==> config.mk <==
export PLATFORM = ihp-sg13g2
export DESIGN_NAME = cand_vector_gen
export DESIGN_NICKNAME = d
export VERILOG_FILES = /design/src/rtl/cand_gen_pkg.sv /design/src/rtl/galois_lfsr.sv /design/src/rtl/cand_vector_gen.sv
export SDC_FILE = /design/constraint.sdc
export NUM_CORES = 2
export LEC_CHECK = 0
export ABC_CLOCK_PERIOD_IN_PS = 1600
export BUFFER_PORTS_ARGS = -buffer_cell sg13g2_buf_2
export CORE_MARGIN = 25
export CORE_UTILIZATION = 30
export CTS_CLUSTER_DIAMETER = 30
export DETAILED_ROUTE_END_ITERATION = 8
export GPL_TIMING_DRIVEN = 1
export SLEW_MARGIN = 20
export SYNTH_ARGS = -nofsm -noshare
export SYNTH_HDL_FRONTEND = slang
export SYNTH_HIERARCHICAL = 1
export SYNTH_SLANG_ARGS = --single-unit
==> constraint.sdc <==
create_clock -name clk -period 1.6 [get_ports clk]
set_input_delay 0 -clock clk [delete_from_list [all_inputs] [get_ports clk]]
set_output_delay 0 -clock clk [all_outputs]
set_load 0.01 [all_outputs]
==> src/rtl/cand_gen_pkg.sv <==
// Shared state encoding, LFSR polynomial and seed helper for cand_vector_gen.
package cand_gen_pkg;

  typedef enum logic [2:0] {
    IDLE,
    FILL,
    CHECK,
    HOLD,
    DONE
  } state_t;

  localparam logic [31:0] LFSR_TAPS = 32'h80200003;

  // An all-zero seed would lock the LFSR, so it is promoted to 1.
  function automatic logic [31:0] seed_fix(input logic [31:0] s);
    return (s == 32'h0) ? 32'h1 : s;
  endfunction

endpackage

==> src/rtl/galois_lfsr.sv <==
// Right-shifting Galois LFSR with parallel load; resets to 1 so it never starts locked.
module galois_lfsr #(
  parameter int               WIDTH = 32,
  parameter logic [WIDTH-1:0] TAPS  = '1
) (
  input  logic             clk,
  input  logic             rst_n,
  input  logic             load,
  input  logic [WIDTH-1:0] load_val,
  input  logic             step,
  output logic [WIDTH-1:0] state
);

  always_ff @(posedge clk or negedge rst_n) begin
    if (!rst_n) begin
      state <= WIDTH'(1);
    end else if (load) begin
      state <= load_val;
    end else if (step) begin
      state <= {1'b0, state[WIDTH-1:1]} ^ (state[0] ? TAPS : '0);
    end
  end

endmodule

==> src/rtl/cand_vector_gen.sv <==
// Random candidate generator feeding an external combinational checker.
// Optional CAND_VECTOR_GEN_FORCE_EN adds force_mask/force_val to pin candidate bits.
module cand_vector_gen
  import cand_gen_pkg::*;
#(
  parameter int VEC_W     = 384,
  parameter int LFSR_W    = 32,
  parameter int NUM_SOL   = 1,
  parameter int MAX_TRIES = 65536
) (
  input  logic              clk,
  input  logic              rst_n,
  input  logic              start,
  input  logic [LFSR_W-1:0] seed,
  output logic [VEC_W-1:0]  cand,
  input  logic              sat,
  output logic              sol_valid,
  input  logic              sol_ready,
  output logic [VEC_W-1:0]  sol_data,
  output logic              busy,
  output logic              done,
  output logic              timeout,
  output logic [31:0]       tries,
  output logic [15:0]       hits
`ifdef CAND_VECTOR_GEN_FORCE_EN
  ,
  input  logic [VEC_W-1:0]  force_mask,
  input  logic [VEC_W-1:0]  force_val
`endif
);

  localparam int NCHUNK = (VEC_W + LFSR_W - 1) / LFSR_W;
  localparam int CNT_W  = $clog2(NCHUNK + 1);

  state_t            state_q, state_d;
  logic              timeout_q, timeout_d;
  logic [VEC_W-1:0]  cand_q;
  logic [VEC_W-1:0]  cand_out;
  logic [VEC_W-1:0]  sol_data_q;
  logic [CNT_W-1:0]  chunk_q;
  logic [31:0]       tries_q, tries_inc;
  logic [15:0]       hits_q, hits_inc;
  logic [LFSR_W-1:0] lfsr;
  logic              start_ok, last_chunk;

`ifdef CAND_VECTOR_GEN_FORCE_EN
  assign cand_out = (cand_q & ~force_mask) | (force_val & force_mask);
`else
  assign cand_out = cand_q;
`endif

  assign start_ok   = start && ((state_q == IDLE) || (state_q == DONE));
  assign last_chunk = (chunk_q == CNT_W'(NCHUNK - 1));
  assign tries_inc  = (tries_q == 32'hFFFF_FFFF) ? tries_q : tries_q + 32'd1;
  assign hits_inc   = hits_q + 16'd1;

  galois_lfsr #(
    .WIDTH (LFSR_W),
    .TAPS  (LFSR_W'(LFSR_TAPS))
  ) u_lfsr (
    .clk      (clk),
    .rst_n    (rst_n),
    .load     (start_ok),
    .load_val (LFSR_W'(seed_fix(32'(seed)))),
    .step     (state_q == FILL),
    .state    (lfsr)
  );

  always_comb begin
    state_d   = state_q;
    timeout_d = timeout_q;
    case (state_q)
      IDLE, DONE: begin
        if (start) begin
          state_d   = FILL;
          timeout_d = 1'b0;
        end
      end
      FILL: begin
        if (last_chunk) state_d = CHECK;
      end
      CHECK: begin
        if (sat) begin
          state_d = HOLD;
        end else if (tries_inc == 32'(MAX_TRIES)) begin
          state_d   = DONE;
          timeout_d = 1'b1;
        end else begin
          state_d = FILL;
        end
      end
      HOLD: begin
        if (sol_ready) begin
          if (hits_inc == 16'(NUM_SOL)) begin
            state_d   = DONE;
            timeout_d = 1'b0;
          end else if (tries_q == 32'(MAX_TRIES)) begin
            state_d   = DONE;
            timeout_d = 1'b1;
          end else begin
            state_d = FILL;
          end
        end
      end
      default: state_d = IDLE;
    endcase
  end

  // Datapath registers; the LFSR and sol_data only move in FILL and CHECK.
  always_ff @(posedge clk or negedge rst_n) begin
    if (!rst_n) begin
      state_q    <= IDLE;
      timeout_q  <= 1'b0;
      cand_q     <= '0;
      sol_data_q <= '0;
      chunk_q    <= '0;
      tries_q    <= '0;
      hits_q     <= '0;
    end else begin
      state_q   <= state_d;
      timeout_q <= timeout_d;
      if (start_ok) begin
        tries_q <= '0;
        hits_q  <= '0;
        chunk_q <= '0;
      end
      case (state_q)
        FILL: begin
          cand_q  <= {cand_q[VEC_W-LFSR_W-1:0], lfsr};
          chunk_q <= last_chunk ? '0 : chunk_q + CNT_W'(1);
        end
        CHECK: begin
          tries_q <= tries_inc;
          if (sat) sol_data_q <= cand_out;
        end
        HOLD: begin
          if (sol_ready) hits_q <= hits_inc;
        end
        default: ;
      endcase
    end
  end

  assign cand      = cand_out;
  assign sol_data  = sol_data_q;
  assign sol_valid = (state_q == HOLD);
  assign busy      = (state_q == FILL) || (state_q == CHECK) || (state_q == HOLD);
  assign done      = (state_q == DONE);
  assign timeout   = timeout_q;
  assign tries     = tries_q;
  assign hits      = hits_q;

endmodule

# Word-level counts from Yosys, hierarchy flattened
# Cells that the tools add are included.
[op_classes]
add_sub_neg = 3
eq_ne = 15
muxes = 28
bitwise_logic = 1
n_reduce_logical = 13
[ops]
columns = ["op", "n"]
rows = [
  ["32-bit 2-to-1 mux", 7],
  ["32-bit by 17-bit equality test with 1-bit output, second input constant", 2],
  ["16-bit 2-to-1 mux", 3],
  ["32-bit by 1-bit adder with 32-bit output, second input constant", 1],
  ["32-bit equality test, second input constant", 1],
  ["32-bit zero test", 1],
  ["31-bit by 32-bit XOR with 32-bit output", 1],
  ["3-bit 2-to-1 mux", 7],
  ["16-bit by 1-bit adder with 16-bit output, second input constant", 1],
  ["16-bit by 1-bit equality test with 1-bit output, second input constant", 1],
  ["4-bit 2-to-1 mux", 3],
  ["3-bit one-hot mux with 4 select lines", 1],
  ["2-bit inequality test, second input constant", 4],
  ["3-bit by 2-bit equality test with 1-bit output, second input constant", 2],
  ["1-bit 2-to-1 mux", 6],
  ["6-bit AND reduction", 1],
  ["4-bit by 1-bit adder with 4-bit output, second input constant", 1],
  ["4-bit equality test, second input constant", 1],
  ["2-bit nonzero test", 2],
  ["3-bit by 1-bit equality test with 1-bit output, second input constant", 1],
  ["3-bit equality test, second input constant", 1],
  ["3-bit zero test", 1],
  ["1-bit logical OR", 3],
  ["3-bit by 1-bit inequality test with 1-bit output, second input constant", 1],
  ["other kinds (7)", 7],
]
[word_totals]
register_bits = 856
inputBits = 37
wordCells = 68

# Depth between registers and ports, before layout
[logic_depth]
word_depth = 6
ltp_mapped = 12
ltp_nobuf = 7

# Modules after synthesis
# Netlist, hierarchy kept.
[by_module_without_submodules]
columns = ["mod", "instances", "cells_per_inst", "area_each_um2"]
rows = [
  ["cand_vector_gen", 1, 2053, 58428.9],
  ["galois_lfsr", 1, 171, 2903.0],
]

# Worst setup path after synthesis
# No wires, ideal clock.
[synth_timing]
path_kind = "reg2reg"
startpoint = "register state_q[2]"
endpoint = "register u_lfsr.state[31]"
arrival_time_ps = 1340
required_ps = 1478
slack_ps = 138
stages_incl_launch_ff = 12
n_path_buf = 6
synth_period_minus_slack_ps = 1462
cell_sequence = "dfrbpq_1 > buf_2 > nand2b_1 > or2_1 > buf_1 > inv_1 > buf_2 > buf_1 > buf_8 > buf_16 > mux2_1 > mux2_1"
[synth_between]
elab_chain_cells = 4
[synth_lines]
columns = ["item", "line", "source"]
rows = [
  ["start: declaration", "cand_vector_gen.sv:35", "state_t state_q, state_d;"],
  ["start signal: assignment", "cand_vector_gen.sv:120", "state_q <= state_d;"],
  ["3-bit equality test or 3-bit zero test (tied branches)", "cand_vector_gen.sv:52", "assign start_ok = start && ((state_q == IDLE) || (state_q == DONE));"],
  ["1-bit logical OR", "cand_vector_gen.sv:52", ""],
  ["1-bit logical AND", "cand_vector_gen.sv:52", ""],
  ["32-bit 2-to-1 mux or 2-bit nonzero test (tied branches)", "-", ""],
  ["end signal: assignment", "galois_lfsr.sv:18", "state <= load_val;"],
  ["end signal: assignment", "galois_lfsr.sv:20", "state <= {1'b0, state[WIDTH-1:1]} ^ (state[0] ? TAPS : '0);"],
  ["end: declaration", "galois_lfsr.sv:11", "output logic [WIDTH-1:0] state"],
]
# Several ways; a longest one is shown, not always the timed one.
# A chain may end at the register's enable or synchronous reset.

# Final worst setup path
[layout_timing]
startpoint = "register tries_q[11] (netlist: tries[11])"
endpoint = "register tries_q[10] (netlist: tries[10])"
[layout_between]
elab_chain_cells = 3
[layout_lines]
columns = ["item", "line", "source"]
rows = [
  ["start: declaration", "cand_vector_gen.sv:41", "logic [31:0] tries_q, tries_inc;"],
  ["start signal: assignment", "cand_vector_gen.sv:133", "tries_q <= tries_inc;"],
  ["32-bit equality test", "cand_vector_gen.sv:54", "assign tries_inc = (tries_q == 32'hFFFF_FFFF) ? tries_q : tries_q + 32'd1;"],
  ["32-bit 2-to-1 mux", "cand_vector_gen.sv:54", ""],
  ["32-bit 2-to-1 mux", "cand_vector_gen.sv:127", "case (state_q)"],
]
# Every way passes these cells.

==> results.toml <==
[timing]
timing.fmax_mhz = 662
tns_ns = 0
setup_viol_count_final = 0
clock_skew_ns = 0.0220
maxSlewHeadroom_pct = 87.5
rsz0062_at_grt = "false"
hold_viol = 0
timing.final.crit_share_pct = 94.4
slew_viol_final = 0
layout_min_cycle_time_ns = 1.51
worstMarginPinSlew_ns = 0.313
fanout_violations = 1

[worst_setup_path]
cp.buffers_inverters = 2
end_kind = "flip-flop"
r2r-start = "tries[11]$_DFFE_PN0P_"
arrival_ns = 1.78
setup.worst_path.start_class = "flip-flop"
crit_path_max_fanout = 8
rr_worst_depth = 8
worstPathCellList = "nand3_1 > nor3_1 > buf_1 > and4_1 > buf_1 > a21o_1 > a21oi_1 > a221oi_1"
crit_family = "simple AND/OR/NAND/NOR gates"
crit_required_ns = 1.87
slowest_delay_ns = 0.20
r2r_end = "tries[10]$_DFFE_PN0P_"
critPathSlowestCell = "dfrbpq_1"
r2r_setup_slack_ns = 0.09
worstSetupPathType = "flip-flop to flip-flop"
cp_common_cell = "buf_1"

[die]
num_rows = 119
die_x_um = 502
n_tap_cell = 0
ioPinCount = 857
dieArea_sq_um = 252000
dieHeight_um = 502
initial_utilization_pct = 30.2
fp.coreArea_sq_um = 203000

[cts]
htree_levels = 6
cts_buffers = 307
cts_tree = "built"
root_buffer = "buf_16"
clkTransAtPathRegs_ns = 0.02
clkSinkCount = 856
clk_latency_ns = 0.43
clockBufferDepth = 4

[routing]
totalWireLength_um = 162000
drtPass1Iterations = 5
drt-initial-drc-count = 1146
viasPerCell = 6.03
post-route-drc-count = 0
final_antenna_net_count = 0
vias = 23100
wl_per_cell_um = 42.3

[synth]
ys_ff_latch = 856
ys_warn_count = 4
yosysSeqAreaShare_pct = 68.4
synth_nets = 2261
synth.cell_area_sq_um = 61300
avgSynthCellArea_sq_um = 27.6
syn_inst = 2224
synth_cell_types = 32

[pwr]
power.density_nw_per_um2 = 1270
p_leak_nw = 8120
ir_worst_vdd_mv = 15.6

[global_routing]
antenna_found_initial = 0
grt_pass1_vias = 24500
grtUsageTotal_pct = 8.00
grt_overflow = 0
grt_pass1_wl_um = 225000
grt_max_degree = 17

[hold_path]
hold_depth = 4
min_to = "u_lfsr/state[30]$_DFFE_PN0P_"
hp-class = "input pin to flip-flop"
hp-start = "seed[30]"

[outcome]
status = "finished, violations left"
violations = "max-fanout violations"

[cells_and_area]
areaGrowthSynthToFinish_pct = 44.8
final_common_cell = "buf_2"
final_cell_mix = "930 x buf_2, 856 x dfrbpq_1, 776 x mux2_1"
drive_above_1_share_pct = 36.6
antenna_cells = 0
final_net_count = 3715
stdcell_count = 3834

[placement]
dpl.cell_count = 3332
hpwl_um = 127000
place.port_buffers = 856
gp_congestion = 0.599

[flow_run]
max_cap_viol_count = 0
==> per-layer routing <==
layer,vias up,wire length [um],track usage (%)
Metal4,2,2310,0.0444
Metal1,11700,-,-
Metal3,319,69600,12.5
Metal2,11100,90100,20.2
Metal5,-,12,0
==> through the flow <==
stage	setup WS [ns]	hold WS, ns	utilization, %	total power, W	cell area (sq um)
after floorplan	0.138	0.0956	-	0.0573	61300
after global placement	0.129	0.173	35.2	0.0700	71500
after detailed placement	-0.0533	0.174	35.2	0.0703	71600
after CTS	0.0205	0.0346	43.7	0.113	88800
after global routing	0.00380	0.0342	43.7	0.117	88800
final	0.0900	0.157	43.7	0.113	88800
==> worst register-to-register path: cells and delay by family (launching register included) <==
kind,cells,stage delay (ns)
flops,1,0.20
buf+inv,2,0.34
simple gates,3,0.54
compound gates,3,0.28
==> how the worst max path moves through the flow <==
stage / startpoint / to / slack (ns) / cells past startpoint
6_report: tries[11]$_DFFE_PN0P_ / tries[10]$_DFFE_PN0P_ / 0.09 / 8
5_1_grt: tries[7]$_DFFE_PN0P_ / tries[10]$_DFFE_PN0P_ / 0.004 / 8
4_1_cts: state_q[0]$_DFFE_PN0P_ / busy / 0.02 / 5
3_5_place_dp: state_q[0]$_DFFE_PN0P_ / u_lfsr/state[0]$_DFFE_PN1P_ / -0.05 / 10
3_3_place_gp: state_q[0]$_DFFE_PN0P_ / cand[78]$_DFFE_PN0P_ / 0.13 / 7
2_1_floorplan: state_q[2]$_DFFE_PN0P_ / u_lfsr/state[31]$_DFFE_PN0P_ / 0.14 / 11
==> power breakdown <==
| group | switching [W] | total (W) | internal (W) |
|---|---|---|---|
| Sequential | 0.00595 | 0.0478 | 0.0418 |
| Combinational | 0.00959 | 0.0223 | 0.0127 |
| Clock | 0.0106 | 0.0426 | 0.0320 |
==> state kept, by name, indices dropped and copies added, names as in the netlist <==
signal / cells
u_lfsr/state: 32
timeout: 1
tries: 32
hits: 16
sol_data: 384
chunk_q: 4
cand: 384
state_q: 3
==> cell type report <==
class                   count  area, sq um
fillers                 11100       114000
inverters                  19          105
repair buffers           1306        12200
multi-input cells        1188        17900
clock inverters           104          693
clock buffers             361        15900
flip-flops and latches    856        41900
==> cell usage after synthesis, drive strengths merged <==
cell type	n	share of area, %
or4	1	0.024
and2	9	0.13
dfrbpq	856	68
or3	1	0.021
inv	19	0.17
buf	161	2.2
nor2	41	0.49
o21ai	64	0.95
nand3	16	0.24
and3	7	0.14
or2	1	0.015
nand2	58	0.69
a22oi	5	0.088
nand3b	2	0.041
xnor2	5	0.12
nor2b	35	0.52
a221oi	7	0.17
nor4	20	0.41
nand2b	9	0.13
mux2	776	23
nor3	36	0.58
and4	3	0.071
nand4	17	0.30
a21o	3	0.062
a21oi	70	1.0
xor2	2	0.047
==> cell families after synthesis <==
logic type / count (synthesis) / synth area share (%)
AO/OA/AOI/OAI: 149 / 2.30
buffers and inverters: 180 / 2.41
multiplexers: 776 / 23.0
flip-flops: 856 / 68.4
XOR/XNOR: 7 / 0.166
AND/OR/NAND/NOR: 256 / 3.80
==> timing repair <==
| action | CTS | global route |
|---|---|---|
| setup endpoints to repair | 1 | 38 |
| hold buffers | 36 | 0 |
| endpoints found under the hold margin | 58 | 0 |
| setup buffers | 0 | 1 |
| gates cloned | 0 | 0 |
| pin swaps | 0 | 3 |
| resized for setup | 2 | 4 |
Power figures use the tool's default switching activity.
